--- src/rtl/uart_pkg.sv ---
// -----------------------------------------------------------------------------
// uart_pkg
// Shared definitions for the UART transmit and receive paths.
//   DATA_WIDTH    : payload bits per frame
//   uart_state_e  : frame sequencer state encoding
//   cnt_width()   : bit-timing counter width for a given clocks-per-bit
//   parity_bit()  : parity over one payload byte, optionally inverted for odd
// -----------------------------------------------------------------------------
package uart_pkg;

  localparam int unsigned DATA_WIDTH = 8;

  typedef enum logic [2:0] {
    IDLE       = 3'd0,
    START_BIT  = 3'd1,
    DATA_BITS  = 3'd2,
    PARITY_BIT = 3'd3,
    STOP_BIT   = 3'd4
  } uart_state_e;

  // Width of a counter that runs 0 .. clks_per_bit-1; never narrower than 1.
  function automatic int unsigned cnt_width(input int unsigned clks_per_bit);
    if (clks_per_bit <= 32'd2) begin
      return 32'd1;
    end else begin
      return $clog2(clks_per_bit);
    end
  endfunction

  // XOR of the payload; odd=1 inverts it so the frame carries odd parity.
  function automatic logic parity_bit(input logic [DATA_WIDTH-1:0] data,
                                      input logic                  odd);
    return (^data) ^ odd;
  endfunction

endpackage

--- src/rtl/uart_baud_tick.sv ---
// -----------------------------------------------------------------------------
// uart_baud_tick
// Bit-period counter. Counts 0 .. CLKS_PER_BIT-1 and wraps; tick is high on
// the last cycle of every bit period so the sequencer only ever asks "is this
// the last cycle of the current bit?".
// Ports:
//   clock   : system clock, rising edge
//   reset_n : asynchronous active-low reset
//   clear   : synchronous clear; holds the counter at 0 (used while idle)
//   tick    : high during the final cycle of a bit period
// -----------------------------------------------------------------------------
module uart_baud_tick
  import uart_pkg::*;
#(
  parameter int unsigned CLKS_PER_BIT = 87
) (
  input  logic clock,
  input  logic reset_n,
  input  logic clear,
  output logic tick
);

  localparam int unsigned CNT_W = cnt_width(CLKS_PER_BIT);
  localparam logic [CNT_W-1:0] LAST_CNT = CNT_W'(CLKS_PER_BIT - 32'd1);
  localparam logic [CNT_W-1:0] ONE_CNT  = CNT_W'(32'd1);

  logic [CNT_W-1:0] cnt_r;
  logic             last_s;

  assign last_s = (cnt_r == LAST_CNT);
  assign tick   = last_s && !clear;

  // Bit-period counter: held at zero while cleared, wraps after the last cycle.
  always_ff @(posedge clock or negedge reset_n) begin
    if (!reset_n) begin
      cnt_r <= {CNT_W{1'b0}};
    end else if (clear) begin
      cnt_r <= {CNT_W{1'b0}};
    end else if (last_s) begin
      cnt_r <= {CNT_W{1'b0}};
    end else begin
      cnt_r <= cnt_r + ONE_CNT;
    end
  end

endmodule

--- src/rtl/uart_tx_buffered.sv ---
// -----------------------------------------------------------------------------
// uart_tx_buffered
// 8N1 UART transmitter with a one-entry holding register, so the next byte can
// be accepted while the current frame shifts out and frames run back to back.
// Optional build macro UART_TX_PARITY_EN adds a parity bit (parameter
// PARITY_ODD, 0 = even) between the data bits and the stop bit.
// Ports:
//   clock            : system clock, rising edge
//   reset_n          : asynchronous active-low reset
//   has_data_to_send : upstream valid for data_to_send
//   data_to_send     : byte to transmit, captured on the accepting edge
//   ready            : holding register empty; accept = ready && has_data_to_send
//   outgoing_bit     : registered serial line, idles high
//   is_transmitting  : high from the first start-bit cycle to the last stop-bit
//                      cycle on the line
//   done             : one-cycle pulse on the last line cycle of each stop bit
// The serial outputs are registered from the sequencer state, so the line runs
// one cycle behind the sequencer; all bit widths are preserved by that shift.
// -----------------------------------------------------------------------------
module uart_tx_buffered
  import uart_pkg::*;
#(
  parameter int unsigned CLKS_PER_BIT = 87
`ifdef UART_TX_PARITY_EN
  ,
  parameter bit PARITY_ODD = 1'b0
`endif
) (
  input  logic                  clock,
  input  logic                  reset_n,
  input  logic                  has_data_to_send,
  input  logic [DATA_WIDTH-1:0] data_to_send,
  output logic                  ready,
  output logic                  outgoing_bit,
  output logic                  is_transmitting,
  output logic                  done
);

  localparam int unsigned   IDX_W    = $clog2(DATA_WIDTH);
  localparam logic [IDX_W-1:0] LAST_IDX = IDX_W'(DATA_WIDTH - 1);
  localparam logic [IDX_W-1:0] IDX_ONE  = IDX_W'(32'd1);

  uart_state_e             state_r;
  uart_state_e             state_next_s;
  logic                    tick_s;
  logic                    baud_clear_s;
  logic                    accept_s;
  logic                    load_s;
  logic                    hold_full_r;
  logic                    hold_full_next_s;
  logic [DATA_WIDTH-1:0]   hold_data_r;
  logic [DATA_WIDTH-1:0]   shift_r;
  logic [IDX_W-1:0]        bit_idx_r;
  logic                    line_s;
  logic                    is_tx_s;
  logic                    done_s;
  logic                    ready_r;
  logic                    outgoing_bit_r;
  logic                    is_tx_r;
  logic                    done_r;
`ifdef UART_TX_PARITY_EN
  logic                    parity_r;
`endif

  // The counter only runs while a frame is in progress, so every frame
  // starts from a fresh bit period.
  assign baud_clear_s = (state_r == IDLE);

  uart_baud_tick #(
    .CLKS_PER_BIT (CLKS_PER_BIT)
  ) u_baud_tick (
    .clock   (clock),
    .reset_n (reset_n),
    .clear   (baud_clear_s),
    .tick    (tick_s)
  );

  // ready is a register that always equals "holding register empty".
  assign accept_s = ready_r && has_data_to_send;

  // Holding register hands its byte to the shift register whenever the
  // sequencer is about to enter START_BIT.
  always_comb begin
    load_s = 1'b0;
    if (state_r == IDLE) begin
      load_s = hold_full_r;
    end else if (state_r == STOP_BIT) begin
      load_s = hold_full_r && tick_s;
    end else begin
      load_s = 1'b0;
    end
  end

  // A new acceptance wins over a load on the same edge: the new byte lands
  // in the register the load just emptied.
  always_comb begin
    hold_full_next_s = hold_full_r;
    if (accept_s) begin
      hold_full_next_s = 1'b1;
    end else if (load_s) begin
      hold_full_next_s = 1'b0;
    end else begin
      hold_full_next_s = hold_full_r;
    end
  end

  // Holding register occupancy and the registered ready flag.
  always_ff @(posedge clock or negedge reset_n) begin
    if (!reset_n) begin
      hold_full_r <= 1'b0;
      ready_r     <= 1'b1;
    end else begin
      hold_full_r <= hold_full_next_s;
      ready_r     <= !hold_full_next_s;
    end
  end

  // Holding register payload; only written when empty, so it is stable while full.
  always_ff @(posedge clock or negedge reset_n) begin
    if (!reset_n) begin
      hold_data_r <= {DATA_WIDTH{1'b0}};
    end else if (accept_s) begin
      hold_data_r <= data_to_send;
    end else begin
      hold_data_r <= hold_data_r;
    end
  end

  // Sequencer state register.
  always_ff @(posedge clock or negedge reset_n) begin
    if (!reset_n) begin
      state_r <= IDLE;
    end else begin
      state_r <= state_next_s;
    end
  end

  // Sequencer next-state: each bit lasts one bit period; STOP_BIT chains
  // directly into START_BIT when a byte is waiting.
  always_comb begin
    state_next_s = state_r;
    case (state_r)
      IDLE: begin
        if (hold_full_r) begin
          state_next_s = START_BIT;
        end else begin
          state_next_s = IDLE;
        end
      end
      START_BIT: begin
        if (tick_s) begin
          state_next_s = DATA_BITS;
        end else begin
          state_next_s = START_BIT;
        end
      end
      DATA_BITS: begin
        if (tick_s && (bit_idx_r == LAST_IDX)) begin
`ifdef UART_TX_PARITY_EN
          state_next_s = PARITY_BIT;
`else
          state_next_s = STOP_BIT;
`endif
        end else begin
          state_next_s = DATA_BITS;
        end
      end
`ifdef UART_TX_PARITY_EN
      PARITY_BIT: begin
        if (tick_s) begin
          state_next_s = STOP_BIT;
        end else begin
          state_next_s = PARITY_BIT;
        end
      end
`endif
      STOP_BIT: begin
        if (tick_s && hold_full_r) begin
          state_next_s = START_BIT;
        end else if (tick_s) begin
          state_next_s = IDLE;
        end else begin
          state_next_s = STOP_BIT;
        end
      end
      default: begin
        state_next_s = IDLE;
      end
    endcase
  end

  // Sequencer outputs: line level for the current bit plus status strobes.
  always_comb begin
    line_s  = 1'b1;
    is_tx_s = 1'b0;
    done_s  = 1'b0;
    case (state_r)
      IDLE: begin
        line_s  = 1'b1;
        is_tx_s = 1'b0;
        done_s  = 1'b0;
      end
      START_BIT: begin
        line_s  = 1'b0;
        is_tx_s = 1'b1;
        done_s  = 1'b0;
      end
      DATA_BITS: begin
        line_s  = shift_r[0];
        is_tx_s = 1'b1;
        done_s  = 1'b0;
      end
`ifdef UART_TX_PARITY_EN
      PARITY_BIT: begin
        line_s  = parity_r;
        is_tx_s = 1'b1;
        done_s  = 1'b0;
      end
`endif
      STOP_BIT: begin
        line_s  = 1'b1;
        is_tx_s = 1'b1;
        done_s  = tick_s;
      end
      default: begin
        line_s  = 1'b1;
        is_tx_s = 1'b0;
        done_s  = 1'b0;
      end
    endcase
  end

  // Shift register and data-bit index for the frame in flight (LSB first).
  always_ff @(posedge clock or negedge reset_n) begin
    if (!reset_n) begin
      shift_r   <= {DATA_WIDTH{1'b0}};
      bit_idx_r <= {IDX_W{1'b0}};
    end else if (load_s) begin
      shift_r   <= hold_data_r;
      bit_idx_r <= {IDX_W{1'b0}};
    end else if ((state_r == DATA_BITS) && tick_s) begin
      shift_r   <= {1'b0, shift_r[DATA_WIDTH-1:1]};
      bit_idx_r <= bit_idx_r + IDX_ONE;
    end else begin
      shift_r   <= shift_r;
      bit_idx_r <= bit_idx_r;
    end
  end

`ifdef UART_TX_PARITY_EN
  // Parity is captured with the byte so it is ready before the data bits end.
  always_ff @(posedge clock or negedge reset_n) begin
    if (!reset_n) begin
      parity_r <= 1'b0;
    end else if (load_s) begin
      parity_r <= parity_bit(hold_data_r, PARITY_ODD);
    end else begin
      parity_r <= parity_r;
    end
  end
`endif

  // Output registers; reset drives the line high immediately.
  always_ff @(posedge clock or negedge reset_n) begin
    if (!reset_n) begin
      outgoing_bit_r <= 1'b1;
      is_tx_r        <= 1'b0;
      done_r         <= 1'b0;
    end else begin
      outgoing_bit_r <= line_s;
      is_tx_r        <= is_tx_s;
      done_r         <= done_s;
    end
  end

  assign ready           = ready_r;
  assign outgoing_bit    = outgoing_bit_r;
  assign is_transmitting = is_tx_r;
  assign done            = done_r;

endmodule

--- config.mk ---
export PLATFORM = ihp-sg13g2
export DESIGN_NAME = uart_tx_buffered
export DESIGN_NICKNAME = d
export VERILOG_FILES = /design/src/rtl/uart_pkg.sv /design/src/rtl/uart_baud_tick.sv /design/src/rtl/uart_tx_buffered.sv
export SDC_FILE = /design/constraint.sdc
export NUM_CORES = 1
export LEC_CHECK = 0
export BUFFER_PORTS_ARGS = -buffer_cell sg13g2_buf_4
export CAP_MARGIN = 25
export CORE_MARGIN = 18
export CORE_UTILIZATION = 52
export CTS_CLUSTER_DIAMETER = 200
export CTS_CLUSTER_SIZE = 7
export DETAILED_ROUTE_END_ITERATION = 8
export PLACE_DENSITY = 0.8
export SLEW_MARGIN = 30
export SYNTH_ARGS = -nofsm -noshare
export SYNTH_HDL_FRONTEND = slang
export SYNTH_SLANG_ARGS = --single-unit
--- constraint.sdc ---
create_clock -name clock -period 1.13 [get_ports clock]
set_input_delay 0.0565 -clock clock [delete_from_list [all_inputs] [get_ports clock]]
set_output_delay 0.0565 -clock clock [all_outputs]
set_load 0.03 [all_outputs]
==> results of run 1 <==
-- cell type report --
cell class,instances,share of cell area [%]
inverter,6,0.993
timing repair buffer,36,11.3
sequential,34,50.8
multi-input combinational,95,31.7
clock inverter,6,0.993
clock buffer,10,4.19
-- power groups by stage --
| stage | clock [W] | sequential, W | combinational, W |
|---|---|---|---|
| 2_1_floorplan | 0 | 0.00180 | 0.000114 |
| 3_3_place_gp | 0 | 0.00182 | 0.000163 |
| 3_5_place_dp | 0 | 0.00182 | 0.000170 |
| 4_1_cts | 0.000614 | 0.00180 | 0.000170 |
| 5_1_grt | 0.000661 | 0.00181 | 0.000185 |
| 6_report | 0.000594 | 0.00180 | 0.000168 |
-- flip-flops by register name, indices dropped and copies added, names as in the netlist --
register / cells
bit_idx_r: 3
done: 1
hold_data_r: 8
hold_full_r: 1
is_transmitting: 1
outgoing_bit: 1
ready: 1
shift_r: 8
state_r: 3
u_baud_tick.cnt_r: 7
-- Yosys cell counts (all sizes together) --
cell type	instances
nor2	14
inv	6
nand2	10
nand3b	2
nand3	2
nand2b	5
o21ai	7
nand4	3
mux2	12
xnor2	4
or2	4
nor4	1
a21oi	4
nor2b	3
dfrbpq	34
and2	11
a21o	1
or4	1
buf	3
a22oi	7
xor2	4
-- worst max-delay path, stage by stage, from the launching register on --
cell      delay (ns)
dfrbpq_2        0.18
nand2b_2        0.11
nor4_2          0.15
buf_2           0.14
nand4_1         0.14
nand3b_1        0.16
a21oi_2         0.08
-- logic make-up (layout without fill, tap and decap cells) --
family          Yosys count  in the layout  share of synthesized area (%)
mux                      12             12                           7.87
xor+xnor                  8              8                           4.20
flops                    34             34                           60.2
simple gates             56             56                           18.1
buf+inv                   9             58                           2.56
compound gates           19             19                           7.01
-- through the flow --
stage | setup slack, ns | TNS [ns] | utilization [%] | hold slack, ns | cell area [um2]
5_1_grt | -0.0368 | -0.156 | 63.2 | 0.0131 | 3290
3_5_place_dp | -0.0144 | -0.0144 | 58.5 | 0.253 | 3050
4_1_cts | 0.00449 | 0 | 61.9 | 0.0216 | 3220
6_report | 0.0354 | 0 | 63.2 | 0.0282 | 3290
2_1_floorplan | -0.00823 | -0.00823 | - | 0.154 | 2770
3_3_place_gp | 0.0702 | 0 | 58.5 | 0.251 | 3050
-- metal layers --
metal   part of all wire, %  wire [um]  vias to the layer above  GRT usage [%]
Metal1                    -          -                      591              -
Metal3                   42       1710                       12           7.25
Metal2                   57       2330                      482           14.1
Metal5                    0          0                        -              0
Metal4                 0.79         32                        0              0
-- final timing paths --
kind	endpoint	slack, ns	cells past startpoint
setup / recovery	state_r[2]	0.04	6
hold / removal	hold_data_r[4]	0.03	2
setup reg to reg	state_r[2]	0.04	6
hold reg to reg	shift_r[0]	0.30	2
max in group asynchronous	state_r[0]	0.80	2
min in group asynchronous	shift_r[0]	0.04	1
-- repair_timing --
item / 4_1_cts / 5_1_grt
cloned: 0 / 0
resized for setup: 0 / 4
pin swaps: 1 / 2
endpoints found under the setup margin: 1 / 12
setup buffers: 1 / 7
==> results.yml, run 1 <==
layout:
  multi_input_area_um2: 1040
  final_common_cell: "dfrbpq_1"
  area.growth.synth_to_final_pct: 19.0
  antennaDiodeCount: 0
  nNetsFinal: 193
  fin_cells: 187
  num-fill-cells: 249
  register_area_um2: 1670
  layout-drive-gt1-share_pct: 20.3
  final_cell_mix: "dfrbpq_1 (31), buf_4 (23), buf_1 (18)"
clock_network:
  htreeDepth: 3
  numCtsBuffers: 9
  cts_buffer_depth: 2
  cts_tree: "built"
  cts_sinks: 34
  cts_root_buf: "buf_4"
  worstSkewPairLatency_ns: 0.22
  clk_pin_slew_worst_paths_ns: 0.04
  cts_hold_buf: 0
placed_design:
  hpwl_mm: 3.04
  placed_cells: 163
  portBuffers: 14
  place_congestion: 0.475
pwr:
  p_leak_nw: 141
  p_int_w: 0.00218
  power_frac_seq_pct: 70.3
  powerDensity_nw_per_um2: 780
  p_clk_share_pct: 23.2
  power_switching_w: 0.000381
  ir_drop_mv: 11.6
  power_frac_comb_pct: 6.6
  finalPower_w: 0.00257
  switching_share_pct: 14.9
logic_synthesis:
  synth_area_leader_cell: "dfrbpq_1"
  syn_area_per_cell_um2: 20.0
  syn_inst: 138
  syn_area_um2: 2770
  ys_seq_area_share_pct: 60.2
  synth_seq_cells: 34
  synthTopCellsByArea: "dfrbpq_1 (60%), mux2_1 (7.9%), nor2_1 (3.7%)"
  yosysWarnings: 1
  synth_top_area_share_pct: 60.2
  synthesis.nets: 149
  synth_cell_types: 25
detailed_routing:
  via_per_inst: 5.80
  vias: 1085
  wire_per_inst_um: 21.8
  finalWirelength_mm: 4.07
  first_pass_iters: 4
  route.detailed.drc: 0
  drt_first_iter_violations: 42
  ant_nets: 0
floorplan:
  fp-row-count: 19
  core-area_um2: 5210
  pin_count: 15
  start_util_pct: 53.1
  dieHeight_um: 109
  die-area_um2: 11900
  die_w_um: 109
  nWellTaps: 0
sta:
  drv_fanout: 0
  final-setup-viol-count: 0
  period_minus_slack_ns: 1.09
  final_max_slew_viol_count: 0
  clock_skew_ns: 0.00551
  hold_viol: 0
  rsz0062_at_grt: "true"
  min_period_over_period_pct: 96.9
  tightest_slew_ns: 0.224
  relSlewSlack_pct: 91.1
  clock.fmax_mhz: 914
setup_path:
  worstSetupStartpointType: "flip-flop"
  worstSetupPathType: "reg -> reg"
  crit_start: "u_baud_tick.cnt_r[0]"
  cp.arrival_ns: 1.18
  crit_path_max_fanout: 6
  worst_r2r_startpoint: "u_baud_tick.cnt_r[0]"
  end_kind: "flip-flop"
  required_ns: 1.22
grt:
  track_usage_pct: 5.09
  grt_max_degree: 9
  grt_pass1_vias: 1095
  grt_first_pass_wirelength_mm: 6.72
  grt-ovfl-total: 0
  antenna_found_initial: 0
worst_hold_path:
  min_path_type: "in -> reg"
  min_from: "data_to_send[4]"
job:
  maxCapViolCount: 0
run_status:
  status: "finished clean"
No activity file was read; power rests on OpenSTA's default activity.
==> run 2: changes to the inputs <==
--- a/config.mk
+++ b/config.mk
@@ -8,11 +8,11 @@
 export BUFFER_PORTS_ARGS = -buffer_cell sg13g2_buf_4
 export CAP_MARGIN = 25
 export CORE_MARGIN = 18
-export CORE_UTILIZATION = 52
+export CORE_UTILIZATION = 35
 export CTS_CLUSTER_DIAMETER = 200
 export CTS_CLUSTER_SIZE = 7
 export DETAILED_ROUTE_END_ITERATION = 8
-export PLACE_DENSITY = 0.8
+export PLACE_DENSITY = 0.58
 export SLEW_MARGIN = 30
 export SYNTH_ARGS = -nofsm -noshare
 export SYNTH_HDL_FRONTEND = slang
==> results.yml, run 2 (synthesis results as in run 1) <==
run_status:
  status: "finished clean"
setup_path:
  cp.arrival_ns: 1.19
  crit_slowest_cell: "or4_1"
  cpPeakStageDelay_ns: 0.23
  worstPathCellList: "nand2b_2 > or4_1 > a21oi_2 > and2_2 > mux2_1"
  worstSetupStartpointType: "flip-flop"
  crit_path_max_fanout: 7
  end_kind: "flip-flop"
  required_ns: 1.24
  worstSetupPathType: "reg -> reg"
floorplan:
  pin_count: 15
  fp-row-count: 23
  die_w_um: 125
  dieHeight_um: 125
  nWellTaps: 0
  start_util_pct: 36.0
  die-area_um2: 15600
  core-area_um2: 7680
placed_design:
  hpwl_mm: 3.02
  post_dp_cell_area_um2: 3060
  portBuffers: 14
  place_congestion: 0.502
detailed_routing:
  finalWirelength_mm: 4.16
  via_per_inst: 5.66
  route.detailed.drc: 0
  ant_nets: 0
  wire_per_inst_um: 22.2
  vias: 1058
  first_pass_iters: 4
  drt_first_iter_violations: 42
sta:
  hold_ws_ns: 0.0210
  final_max_slew_viol_count: 0
  hold_viol: 0
  relSlewSlack_pct: 90.8
  min_period_over_period_pct: 95.7
  clock.fmax_mhz: 925
  period_minus_slack_ns: 1.08
  drv_fanout: 0
  clock_skew_ns: 0.00260
  tightest_slew_ns: 0.231
  final-setup-viol-count: 0
  setup_tns_ns: 0
  rsz0062_at_grt: "true"
clock_network:
  worstSkewPairLatency_ns: 0.22
  cts_root_buf: "buf_4"
  cts_sinks: 34
  clk_pin_slew_worst_paths_ns: 0.04
  cts_buffer_depth: 2
  numCtsBuffers: 9
  cts_tree: "built"
  htreeDepth: 3
pwr:
  p_int_w: 0.00218
  p_clk_share_pct: 23.3
  switching_share_pct: 15.3
  p_leak_nw: 291
  power_switching_w: 0.000392
  powerDensity_nw_per_um2: 772
  power_frac_comb_pct: 6.7
  ir_drop_mv: 3.97
  power_frac_seq_pct: 70.0
grt:
  track_usage_pct: 4.13
  grt_first_pass_wirelength_mm: 6.97
  grt_pass1_vias: 1156
  grt_max_degree: 9
  grt-ovfl-total: 0
  antenna_found_initial: 0
layout:
  num-fill-cells: 456
  register_area_um2: 1670
  multi_input_area_um2: 1050
  nNetsFinal: 194
  final_common_cell: "dfrbpq_1"
  antennaDiodeCount: 0
  final_cell_mix: "dfrbpq_1 (30), buf_4 (24), buf_1 (17)"
  reg.largest.list: "hold_data_r x8, shift_r x8, u_baud_tick.cnt_r x7"
  layout-drive-gt1-share_pct: 20.9
  stdcell_area_um2: 3330
  area.growth.synth_to_final_pct: 20.4
job:
  maxCapViolCount: 0
worst_hold_path:
  min_path_type: "in -> reg"
==> run 2: worst max-delay path: cells and delay by family, from the launching register on <==
family / cells / cell delay, ns
AND/OR/NAND/NOR: 3 / 0.52
flip-flops: 1 / 0.18
multiplexers: 1 / 0.18
AO/OA/AOI/OAI: 1 / 0.08
==> run 2: cell type report <==
class	count	share of cell area, %
inverters	6	0.981
clock inverters	6	0.981
multi-input cells	95	31.4
clock buffers	9	3.92
flip-flops and latches	34	50.2
repair buffers	37	12.5
==> run 2: worst paths after layout <==
path,from,endpoint,slack [ns],cells after the start
setup / recovery,u_baud_tick.cnt_r[0],shift_r[7],0.05,5
hold / removal,data_to_send[5],hold_data_r[5],0.02,2
setup reg to reg,u_baud_tick.cnt_r[0],shift_r[7],0.05,5
hold reg to reg,state_r[0],state_r[2],0.29,1
max in group asynchronous,reset_n,u_baud_tick.cnt_r[1],0.79,2
min in group asynchronous,reset_n,bit_idx_r[0],0.05,1
==> run 2: repair_timing <==
item,CTS,global route
setup buffers,0,5
resized for setup,0,8
hold buffers,0,2
setup endpoints to repair,0,15
hold endpoints to repair,0,2
==> run 2: power groups by stage <==
| stage | combinational (W) | clock, W | sequential, W |
|---|---|---|---|
| 4_1_cts | 0.000167 | 0.000624 | 0.00180 |
| 6_report | 0.000172 | 0.000600 | 0.00180 |
| 3_3_place_gp | 0.000168 | 0 | 0.00182 |
| 5_1_grt | 0.000191 | 0.000680 | 0.00181 |
| 2_1_floorplan | 0.000114 | 0 | 0.00180 |
| 3_5_place_dp | 0.000167 | 0 | 0.00182 |
==> run 2: per-stage QoR <==
stage	cells	util (%)	worst slack, ns	total power [W]
floorplan	138	-	-0.00823	0.00192
global placement	165	39.8	0.0701	0.00198
CTS	180	42.0	0.0436	0.00259
finish	187	43.4	0.0485	0.00257
global route	187	43.4	-0.00513	0.00268
detailed placement	165	39.8	0.0521	0.00199
==> run 2: per-layer routing <==
metal / routed length (um) / global-route usage [%] / vias to the layer above
Metal5: 0 / 0 / -
Metal4: 18 / 0 / 0
Metal2: 2210 / 10.1 / 465
Metal1: - / - / 589
Metal3: 1930 / 6.79 / 4
==> run 3: changes to the inputs <==
--- a/config.mk
+++ b/config.mk
@@ -10,9 +10,9 @@
 export CORE_MARGIN = 18
 export CORE_UTILIZATION = 35
 export CTS_CLUSTER_DIAMETER = 200
-export CTS_CLUSTER_SIZE = 7
+export CTS_CLUSTER_SIZE = 8
 export DETAILED_ROUTE_END_ITERATION = 8
-export PLACE_DENSITY = 0.58
+export PLACE_DENSITY = 0.61
 export SLEW_MARGIN = 30
 export SYNTH_ARGS = -nofsm -noshare
 export SYNTH_HDL_FRONTEND = slang
==> results.yml, run 3 (synthesis results as in run 1) <==
detailed_routing:
  finalWirelength_mm: 3.97
  drt_first_iter_violations: 65
  via_per_inst: 5.62
  wire_per_inst_um: 20.5
  route.detailed.drc: 0
  vias: 1091
  ant_nets: 0
  first_pass_iters: 4
worst_hold_path:
  hold_end: "hold_data_r[6]"
  holdPathStages: 2
  min_path_type: "in -> reg"
  min_from: "data_to_send[6]"
sta:
  period_minus_slack_ns: 1.08
  final-setup-viol-count: 0
  drv_fanout: 0
  rsz0062_at_grt: "true"
  hold_ws_ns: 0.0219
  clock.fmax_mhz: 925
  relSlewSlack_pct: 90.9
  tightest_slew_ns: 0.229
  final_max_slew_viol_count: 0
  hold_viol: 0
  clock_skew_ns: 0.00434
  min_period_over_period_pct: 95.6
grt:
  grt_util_metal2_pct: 9.34
  antenna_found_initial: 0
  busiest_layer: "Metal2"
  use_metal4_pct: 0.0910
  grt_first_pass_wirelength_mm: 6.60
  grt_pass1_vias: 1103
  grt-ovfl-total: 0
  grt_max_degree: 9
  track_usage_pct: 3.98
  use_metal3_pct: 6.79
placed_design:
  portBuffers: 14
  place_congestion: 0.504
  hpwl_mm: 2.95
floorplan:
  nWellTaps: 0
  die-area_um2: 15600
  core-area_um2: 7680
  pin_count: 15
  die_w_um: 125
  fp-row-count: 23
  dieHeight_um: 125
  start_util_pct: 36.0
setup_path:
  worst_r2r_startpoint: "u_baud_tick.cnt_r[5]"
  reg2reg_setup_slack_ns: 0.05
  r2r_end: "shift_r[7]"
  crit_path_max_fanout: 8
  r2r_cells: 5
  worstSetupPathType: "reg -> reg"
  cp.arrival_ns: 1.19
  worstSetupStartpointType: "flip-flop"
  required_ns: 1.24
  end_kind: "flip-flop"
clock_network:
  cts_tree: "built"
  numCtsBuffers: 9
  cts_sinks: 34
  worstSkewPairLatency_ns: 0.23
  cts_root_buf: "buf_4"
  clk_pin_slew_worst_paths_ns: 0.04
  htreeDepth: 3
  cts_buffer_depth: 2
pwr:
  finalPower_w: 0.00257
  ir_drop_mv: 5.08
  powerDensity_nw_per_um2: 755
  p_leak_nw: 288
layout:
  final_cell_mix: "dfrbpq_1 (30), buf_4 (23), buf_1 (21)"
  area.growth.synth_to_final_pct: 23.1
  final_common_cell: "dfrbpq_1"
  layout-drive-gt1-share_pct: 19.1
  antennaDiodeCount: 0
  nNetsFinal: 201
  reg.largest.list: "hold_data_r x8, shift_r x8, u_baud_tick.cnt_r x7"
job:
  maxCapViolCount: 0
run_status:
  status: "finished clean"
[run 3: worst max path at each step]
stage	start	endpoint	slack, ns	cells after the start
after floorplan	u_baud_tick.cnt_r[0]	shift_r[7]	-0.008	6
after global placement	u_baud_tick.cnt_r[2]	bit_idx_r[0]	0.09	6
after detailed placement	u_baud_tick.cnt_r[2]	bit_idx_r[0]	0.06	6
after CTS	u_baud_tick.cnt_r[5]	bit_idx_r[0]	0.04	6
after global routing	u_baud_tick.cnt_r[6]	state_r[2]	-0.02	6
final	u_baud_tick.cnt_r[5]	shift_r[7]	0.05	5
[run 3: report_power, final]
part	internal [W]	switching, W	total, W
clock network	0.000307	0.000284	0.000592
logic	0.000123	0.0000599	0.000183
registers	0.00176	0.0000404	0.00180
total	0.00219	0.000385	0.00257
[run 3: critical path, cell delays in order (launching register included)]
cell	delay, ns
dfrbpq_2	0.19
nand2b_2	0.11
or4_1	0.23
a21oi_2	0.08
and2_2	0.17
mux2_1	0.18
[run 3: repair_timing]
item                       in CTS  in global routing
hold endpoints to repair        0                  6
setup buffers                   0                  8
setup endpoints to repair       0                 13
gates resized for setup         0                  4
hold buffers                    0                  6
[run 3: routing by layer]
metal	routed length [um]	part of all wire, %
Metal5	0	0
Metal4	105	2.6
Metal3	1860	47
Metal2	2010	51
[run 3: final cells by class]
class / instances / area (um2)
fillers: 456 / 4270
clock inverters: 6 / 32.7
inverters: 6 / 32.7
multi-input cells: 95 / 1040
flip-flops and latches: 34 / 1670
clock buffers: 9 / 131
repair buffers: 44 / 495
[run 3: metrics by stage]
stage / cell area, um2 / TNS [ns] / setup WS [ns] / util [%] / cells
2_1_floorplan: 2770 / -0.00823 / -0.00823 / - / 138
3_3_place_gp: 3070 / 0 / 0.0909 / 40.0 / 165
3_5_place_dp: 3070 / 0 / 0.0609 / 40.0 / 165
4_1_cts: 3240 / 0 / 0.0387 / 42.2 / 180
5_1_grt: 3400 / -0.0184 / -0.0163 / 44.3 / 194
6_report: 3400 / 0 / 0.0495 / 44.3 / 194
